## src/rtl/instr_fetch_stage.sv

```systemverilog
// -----------------------------------------------------------------------------
// instr_fetch_stage
//
// Fetch stage sitting between the PC register and decode. It presents the
// current PC to instruction memory, keeps at most one request in flight, and
// latches the returned word into the IF/ID register. It also computes the PC
// register's next value. The PC register has no enable, so holding the PC is
// done by feeding pc_in straight back out on next_pc.
//
// Ports
//   clk             in   1   clock, rising edge
//   clk_reset       in   1   asynchronous, active-low reset
//   pc_in           in  32   current PC from the PC register
//   next_pc         out 32   next PC register value (combinational)
//   imem_req        out  1   request valid to instruction memory
//   imem_addr       out 32   request address (always pc_in)
//   imem_ready      in   1   memory accepts the request this cycle
//   imem_rvalid     in   1   read data valid, one pulse per accepted request
//   imem_rdata      in  32   instruction word
//   redirect_valid  in   1   taken branch/jump: flush IF/ID, restart fetch
//   redirect_pc     in  32   redirect target
//   id_stall        in   1   decode cannot accept a new IF/ID entry
//   if_id_valid     out  1   IF/ID entry valid
//   if_id_instr     out 32   fetched instruction
//   if_id_pc        out 32   address of if_id_instr
//   if_id_pc_plus4  out 32   if_id_pc + 4
//   fetch_fault     out  1   misaligned pc_in while waiting to issue
//   bus_timeout     out  1   sticky: a response took WAIT_TIMEOUT cycles
// -----------------------------------------------------------------------------
module instr_fetch_stage #(
    parameter logic [31:0] NOP_INSTR    = 32'h0000_0000,
    parameter int unsigned WAIT_TIMEOUT = 255
) (
    input  logic        clk,
    input  logic        clk_reset,
    input  logic [31:0] pc_in,
    output logic [31:0] next_pc,
    output logic        imem_req,
    output logic [31:0] imem_addr,
    input  logic        imem_ready,
    input  logic        imem_rvalid,
    input  logic [31:0] imem_rdata,
    input  logic        redirect_valid,
    input  logic [31:0] redirect_pc,
    input  logic        id_stall,
    output logic        if_id_valid,
    output logic [31:0] if_id_instr,
    output logic [31:0] if_id_pc,
    output logic [31:0] if_id_pc_plus4,
    output logic        fetch_fault,
    output logic        bus_timeout
);

    typedef enum logic [1:0] {
        ST_REQ,
        ST_WAIT,
        ST_HOLD,
        ST_DRAIN
    } state_t;

    // Counter value seen during the last permitted waiting cycle; the timeout
    // fires on the WAIT_TIMEOUT-th consecutive cycle without a response.
    localparam logic [7:0] TO_LAST = 8'(WAIT_TIMEOUT - 1);

    state_t      state_q, state_d;
    logic [7:0]  cnt_q, cnt_d;
    logic        bus_timeout_q;
    logic        timeout_set;

    logic        if_id_valid_q;
    logic [31:0] if_id_instr_q;
    logic [31:0] if_id_pc_q;
    logic [31:0] if_id_pc_plus4_q;

    // Skid register: holds a response that arrived while decode was stalled.
    logic [31:0] skid_instr_q;
    logic [31:0] skid_pc_q;

    logic        cap_ok;
    logic        capture;
    logic        skid_load;
    logic [31:0] cap_instr;
    logic [31:0] cap_pc;

    assign cap_ok = !if_id_valid_q || !id_stall;

    // -------------------------------------------------------------------------
    // Next-state / output logic
    // -------------------------------------------------------------------------
    always_comb begin
        state_d     = state_q;
        cnt_d       = '0;
        timeout_set = 1'b0;
        capture     = 1'b0;
        skid_load   = 1'b0;
        cap_instr   = imem_rdata;
        cap_pc      = pc_in;
        fetch_fault = 1'b0;
        imem_req    = 1'b0;

        case (state_q)
            ST_REQ: begin
                fetch_fault = (pc_in[1:0] != 2'b00);
                imem_req    = !fetch_fault;
                if (imem_req && imem_ready) begin
                    // A redirect in the issue cycle makes this response stale.
                    state_d = redirect_valid ? ST_DRAIN : ST_WAIT;
                end
            end

            ST_WAIT: begin
                if (imem_rvalid) begin
                    if (redirect_valid) begin
                        state_d = ST_REQ;
                    end else if (cap_ok) begin
                        capture = 1'b1;
                        state_d = ST_REQ;
                    end else begin
                        skid_load = 1'b1;
                        state_d   = ST_HOLD;
                    end
                end else if (redirect_valid) begin
                    state_d = ST_DRAIN;
                end else if (cnt_q == TO_LAST) begin
                    timeout_set = 1'b1;
                    state_d     = ST_REQ;
                end else begin
                    cnt_d = cnt_q + 8'd1;
                end
            end

            ST_HOLD: begin
                if (redirect_valid) begin
                    state_d = ST_REQ;
                end else if (cap_ok) begin
                    capture   = 1'b1;
                    cap_instr = skid_instr_q;
                    cap_pc    = skid_pc_q;
                    state_d   = ST_REQ;
                end
            end

            ST_DRAIN: begin
                if (imem_rvalid) begin
                    state_d = ST_REQ;
                end else if (cnt_q == TO_LAST) begin
                    timeout_set = 1'b1;
                    state_d     = ST_REQ;
                end else begin
                    cnt_d = cnt_q + 8'd1;
                end
            end

            default: begin
                state_d = ST_REQ;
            end
        endcase
    end

    // capture is never raised together with redirect_valid, so a flush always
    // wins and the PC only advances when a word really lands in IF/ID.
    always_comb begin
        if (redirect_valid) begin
            next_pc = redirect_pc;
        end else if (capture) begin
            next_pc = pc_in + 32'd4;
        end else begin
            next_pc = pc_in;
        end
    end

    assign imem_addr = pc_in;

    // -------------------------------------------------------------------------
    // State registers
    // -------------------------------------------------------------------------
    always_ff @(posedge clk or negedge clk_reset) begin
        if (!clk_reset) begin
            state_q       <= ST_REQ;
            cnt_q         <= '0;
            bus_timeout_q <= 1'b0;
            skid_instr_q  <= NOP_INSTR;
            skid_pc_q     <= '0;
        end else begin
            state_q <= state_d;
            cnt_q   <= cnt_d;
            if (timeout_set) begin
                bus_timeout_q <= 1'b1;
            end
            if (skid_load) begin
                skid_instr_q <= imem_rdata;
                skid_pc_q    <= pc_in;
            end
        end
    end

    // IF/ID register. When decode is free and nothing new arrives, the entry
    // it just consumed is retired by clearing valid (a bubble).
    always_ff @(posedge clk or negedge clk_reset) begin
        if (!clk_reset) begin
            if_id_valid_q    <= 1'b0;
            if_id_instr_q    <= NOP_INSTR;
            if_id_pc_q       <= '0;
            if_id_pc_plus4_q <= 32'd4;
        end else if (redirect_valid) begin
            if_id_valid_q <= 1'b0;
            if_id_instr_q <= NOP_INSTR;
        end else if (capture) begin
            if_id_valid_q    <= 1'b1;
            if_id_instr_q    <= cap_instr;
            if_id_pc_q       <= cap_pc;
            if_id_pc_plus4_q <= cap_pc + 32'd4;
        end else if (cap_ok) begin
            if_id_valid_q <= 1'b0;
        end
    end

    assign if_id_valid    = if_id_valid_q;
    assign if_id_instr    = if_id_instr_q;
    assign if_id_pc       = if_id_pc_q;
    assign if_id_pc_plus4 = if_id_pc_plus4_q;
    assign bus_timeout    = bus_timeout_q;

endmodule

```

## config.mk

```make
export PLATFORM = asap7
export DESIGN_NAME = instr_fetch_stage
export DESIGN_NICKNAME = d
export VERILOG_FILES = /design/src/rtl/instr_fetch_stage.sv
export SDC_FILE = /design/constraint.sdc
export NUM_CORES = 1
export LEC_CHECK = 0
export BUFFER_PORTS_ARGS = -buffer_cell BUFx2_ASAP7_75t_R
export CORE_AREA = 2.5 2.5 25.4 19.9
export CORNER = TC
export DETAILED_ROUTE_END_ITERATION = 8
export DIE_AREA = 0 0 27.9 22.4
export PLACE_DENSITY = 0.61
export RECOVER_POWER = 25
export SYNTH_ARGS = -nofsm -noshare
export SYNTH_HDL_FRONTEND = slang
export SYNTH_SLANG_ARGS = --single-unit
```

## constraint.sdc

```tcl
# times in ps, capacitances in fF
create_clock -name clk -period 620 [get_ports clk]
set_input_delay 124 -clock clk [delete_from_list [all_inputs] [get_ports clk]]
set_output_delay 124 -clock clk [all_outputs]
set_load 0.5 [all_outputs]
```

== Yosys cells after proc, flatten, opt, wreduce, memory -nomap -nowiden ==
Index checks and enable logic that the tools add are counted.

* Register bits after elaboration: 172
* Output and inout port bits: 164
* Input port bits: 102
* Word-level logic and storage cells: 73

* Mux-type cells: 43
* Equal/unequal tests: 6
* Reductions and logical operators: 11
* Bitwise logic cells: 1
* Add/sub/neg operators: 3

{| class="wikitable"
|+ Operators with widths
! operator !! count
|-
| $mux W32 || 9
|-
| $add A32 B3 Y32 const B || 2
|-
| $mux W8 || 4
|-
| $mux W2 || 10
|-
| $mux W1 || 16
|-
| $pmux W8 S2 || 1
|-
| $add A8 B1 Y8 const B || 1
|-
| $eq A8 B8 Y1 const B || 1
|-
| $pmux W2 S4 || 1
|-
| $eq A2 B2 Y1 const B || 2
|-
| $pmux W1 S2 || 2
|-
| $reduce_and A2 Y1 || 2
|-
| $reduce_bool A2 Y1 || 2
|-
| $logic_not A1 Y1 || 3
|-
| $ne A3 B3 Y1 const B || 1
|-
| $reduce_bool A3 Y1 || 1
|-
| $eq A2 B1 Y1 const B || 1
|-
| $logic_not A2 Y1 || 1
|-
| $ne A2 B2 Y1 const B || 1
|-
| $logic_and A1 B1 Y1 || 1
|-
| $logic_or A1 B1 Y1 || 1
|-
| $not A1 Y1 || 1
|}

== Logic depth before layout (Yosys ltp) ==
* Depth after elaboration: 8
* Mapped depth: 11
* Depth with buffers taken out: 7

== Worst setup path after synthesis ==
No wires, ideal clock.

* Path kind: input to output
* From: in pc_in[7]
* To: out next_pc[29]
* Arrival: 395.0 ps
* Required time: 496.0 ps
* Setup slack: 101.0 ps
* Cell stages on the path: 8
* Buffers on the path: 1
* Path through: BUFx2 > AND5x1 > AND3x1 > AND3x1 > AND3x1 > AND4x1 > XNOR2x2 > AO21x1

* Word-level cells in the longest chain between the ends: 3

{| class="wikitable"
|+ RTL lines
! element !! RTL line !! source
|-
| from (decl) || 36 || <nowiki>input logic [31:0] pc_in,</nowiki>
|-
| $add A32 B3 Y32 || 166 || <nowiki>next_pc = pc_in + 32'd4;</nowiki>
|-
| $mux W32 || 165 || <nowiki>end else if (capture) begin</nowiki>
|-
| $mux W32 || 163 || <nowiki>if (redirect_valid) begin</nowiki>
|-
| to (decl) || 37 || <nowiki>output logic [31:0] next_pc,</nowiki>
|}

No other way between the ends.

== Worst setup path after layout ==
* From: reg state_q[1]
* To: out next_pc[29]

* Word-level cells in the longest chain between the ends: 4
* Elaborated cells on any way between the ends: 5
* Classes of those cells: eq/ne: 2; mux: 3

{| class="wikitable"
|+ RTL lines
! element !! RTL line !! source
|-
| from (decl) || 65 || <nowiki>state_t state_q, state_d;</nowiki>
|-
| from (signal assigned) || 185 || <nowiki>state_q <= state_d;</nowiki>
|-
| $eq A2 B2 Y1 or $eq A2 B1 Y1 (tied branches) || 101 || <nowiki>case (state_q)</nowiki>
|-
| $pmux W1 S2 * || 101 ||
|-
| $mux W32 * || 165 ||
|-
| $mux W32 * || 163 ||
|}

Mark *: on every way between the ends. The rest lies on a longest branch, timed or not.

==> key figures <==
CTS
  • Hold buffers post-CTS: 0
  • Root Driver: BUFx8
  • Num CTS Buffers: 17
  • Reg clk slew, reported paths: ~13 ps
  • CTS tree: built
  • Setup bufs post-CTS: 0
  • Worst-Skew Late Latency: between 80 and 90 ps
  • Resized cells post-CTS: 0
  • Maximum buffer depth of the clock tree: 2
  • H-tree Lvls: 4
  • CTS sink cnt: between 150 and 200

Layout
  • Util after Layout: a little under half
  • Finished Cell Area: about 190 µm²
  • Synth-to-layout area growth: 19.6%
  • Filler cell count: between 2,000 and 2,500
  • N_diodes: 0
  • Share of post-route cells with drive strength above 1: around a third
  • # nets final: roughly 1,600

Synthesis
  • Syn Inst Count: 1,187
  • Asr flop ratio synth: 100%
  • Synth Flop Type: DFFASRHQNx1
  • Avg Inst Size Synth: between 0.1 and 0.15 µm²
  • Synth warn: 1
  • Post-synth cell types: 37
  • Flops & latches, synth: between 150 and 200
  • Sequential-to-total area share from yosys stat: around two fifths
  • Mapped Area: between 150 and 200 µm²

STA
  • Final Skew: 7.37 ps
  • Slew @ Worst Pin: between 400 and 500 ps
  • Tcrit/Tclk final: between 90% and 100%
  • RSZ-0062 raised after global routing: no
  • Setup TNS Final: 0 ps
  • Setup-failing EPs final: 0
  • Final min period: ~580 ps
  • Max_slew headroom: -35.6%
  • Final hold violations: 0
  • Final WS setup: 44.8 ps
  • Fmax: between 1500 and 2000 MHz
  • Max-slew violation count: 89
  • Hold WS: around 57 ps

Power and ir drop
  • Comb power frac: 42.0%
  • Seq pwr share: approximately 37%
  • Net switching power: slightly below 0.6 mW
  • Leakage: ~130 nW
  • Pint: 1.07 mW
  • P per Cell Area: between 8000 and 9000 nW/µm²
  • Clock network power share: 21.5%
  • Peak supply drop: 4400 µV
  • Switching share of total power: 35.4%

Drt
  • Drt drc: 0
  • Vias/cell: ~7.3
  • DR iter-0 viols: 258
  • DRT Wirelength: around 4500 µm
  • Pre-antenna DRT Iters: 3
  • Final ANT Viol Nets: 0
  • Avg WL per Cell: roughly 2.7 µm
  • Routed via count: ~12,000

Critical path
  • CP arrival: roughly 450 ps
  • CP required: between 400 and 500 ps
  • Crit-path max FO: 12
  • Crit path capture type: output port
  • Delay-heaviest family, CP: simple AND/OR/NAND/NOR gates
  • Largest stage delay on the critical path: about 92 ps
  • Buffers & Inverters on Critical Path: 2
  • Max stage delay cell, worst path: DFFASRHQNx1
  • Cell Chain, Critical Path: INVx4 -> AND2x2 -> OA211x2 -> AND3x1 -> AND4x1 -> XNOR2x2 -> AO21x1 -> BUFx2
  • Startpoint types: register
  • Crit path kind: reg2out

Global routing
  • Largest net degree at the start of global routing: 98
  • GRT Resource Usage Total: 8.49%
  • Grt peak-use layer: M2
  • Vias in the first global route: around 11,000
  • GR Util M3: a little over an eighth
  • First-pass GRT wire length: 6560 µm
  • M4 usage: a little over 5%
  • Overflow after GRT: 0
  • Grt M2 use: a little under 20%

Placed design
  • Placement Setup Slack: roughly 57 ps
  • Buffers added on ports: 265
  • Placed Area: between 150 and 200 µm²
  • GP Congestion: approximately 0.55
  • DP HPWL: about 3400 µm

Floorplanning
  • Die area: 625 µm²
  • Initial Utilization: between 30% and 40%
  • I/O pins: 266
  • Die width: between 20 and 30 µm
  • Core area: just under 400 µm²
  • Die Height: approximately 22 µm
  • Num rows: 63

Hold path
  • Worst min-delay path class: reg2reg

Status
  • Status: finished, violations left
  • Violated checks: max-slew violations

Run
  • Total of max-cap violations: 0
cells in the final DEF (no fill, tap or decap), types with 3 or more instances in the layout:
cell         Yosys  layout
BUFx3            3      11
BUFx16f          0      16
AND4x1          11      11
DFFASRHQNx1    170     170
INVx3            0       6
BUFx2          109     269
AND2x2          59      59
NAND2x1         78      78
OAI21x1         14      14
OA211x2         20      20
OR3x1           44      44
INVx1          142     142
OA21x2          47      47
OR4x1           20      20
AOI22x1          3       3
OR2x2            9       9
BUFx6f           2       5
AOI21x1         13      13
AO22x1           6       6
AO31x2           3       3
AND3x1          61      61
AND5x1           6       6
XOR2x2          23      23
TIEHIx1          1     170
NOR2x1          95      95
AO21x1         186     185
AOI211x1        11      11
AOI221x1         3       3
XNOR2x2         25      25
OR5x1           10      10
cell type report:
cell class	instances	area (µm²)	area share [%]
sequential	170	64.4	34.8
inverter	145	6.44	3.48
clock inverter	9	0.758	0.409
tap	126	3.67	1.98
clock buffer	23	6.11	3.30
tie	170	7.44	4.01
multi-input combinational	756	75.5	40.7
timing repair buffer	282	21.1	11.4
kinds of logic (layout without fill, tap and decap cells):
group / after synthesis / in the layout / synth area share [%]
AOI/OAI and AO/OA: 310 / 310 / 20.4
xor gates and xnor gates: 48 / 48 / 4.97
buffers and inverters: 260 / 459 / 9.72
DFF: 170 / 170 / 41.6
other: 1 / 170 / 0.0282
and+or+nand+nor: 398 / 398 / 23.3
state kept, by name (all words and copies together), names as in the netlist:
| register | flops |
|---|---|
| cnt_q | 8 |
| if_id_pc | 32 |
| skid_pc_q | 32 |
| if_id_valid | 1 |
| bus_timeout | 1 |
| if_id_instr | 32 |
| state_q | 2 |
| skid_instr_q | 32 |
| if_id_pc_plus4 | 30 |
power groups by stage:
stage / Clock [mW] / Sequential (mW) / Combinational (mW)
3_5_place_dp: 0 / 0.609 / 0.700
6_report: 0.356 / 0.605 / 0.696
2_1_floorplan: 0 / 0.591 / 0.534
5_1_grt: 0.370 / 0.613 / 0.741
3_3_place_gp: 0 / 0.608 / 0.697
4_1_cts: 0.359 / 0.604 / 0.702
path summary, 6_finish.rpt:
| path | start | depth (start not counted) | to | slack, ps |
|---|---|---|---|---|
| worst max-delay path | state_q[1] | 8 | next_pc[29] | 45 |
| worst min-delay path | if_id_pc[2] | 1 | if_id_pc[2] | 57 |
| worst max register to register | state_q[1] | 7 | if_id_instr[11] | 121 |
| worst min register to register | if_id_pc[2] | 1 | if_id_pc[2] | 57 |
| max in group asynchronous | clk_reset | 2 | if_id_instr[30] | 222 |
| min in group asynchronous | clk_reset | 1 | if_id_pc[27] | 133 |
cell usage after synthesis (3+ instances only):
cell         instances  area, µm²
OR3x1               44       3.85
OR2x2                9      0.787
AOI221x1             3      0.612
AOI22x1              3      0.437
AND5x1               6      0.700
DFFASRHQNx1        170       64.4
INVx1              142       6.21
AOI211x1            11       1.92
OA21x2              47       4.80
OR4x1               20       2.04
NAND2x1             78       6.82
XOR2x2              23       3.69
AND2x2              59       5.16
AO31x2               3      0.700
NOR2x1              95       8.31
OA211x2             20       2.33
AND4x1              11       1.12
OR5x1               10       1.17
XNOR2x2             25       4.01
OAI21x1             14       1.63
AO22x1               6      0.787
AOI21x1             13       1.52
BUFx2              109       7.95
AND3x1              61       5.34
AO21x1             186       16.3
BUFx3                3      0.262
per-stage QoR:
stage / power (mW) / std cells
finish: 1.66 / 1681
global placement: 1.31 / 1647
detailed placement: 1.31 / 1647
floorplan: 1.12 / 1356
CTS: 1.66 / 1679
global route: 1.72 / 1681
metal layers:
layer  wire, µm  vias up
M1            -     4437
M6            0        0
M5          333        2
M3         1810      845
M2         1720     6720
M7            0        -
M4          645      202
No activity file was read; power rests on OpenSTA's default activity.
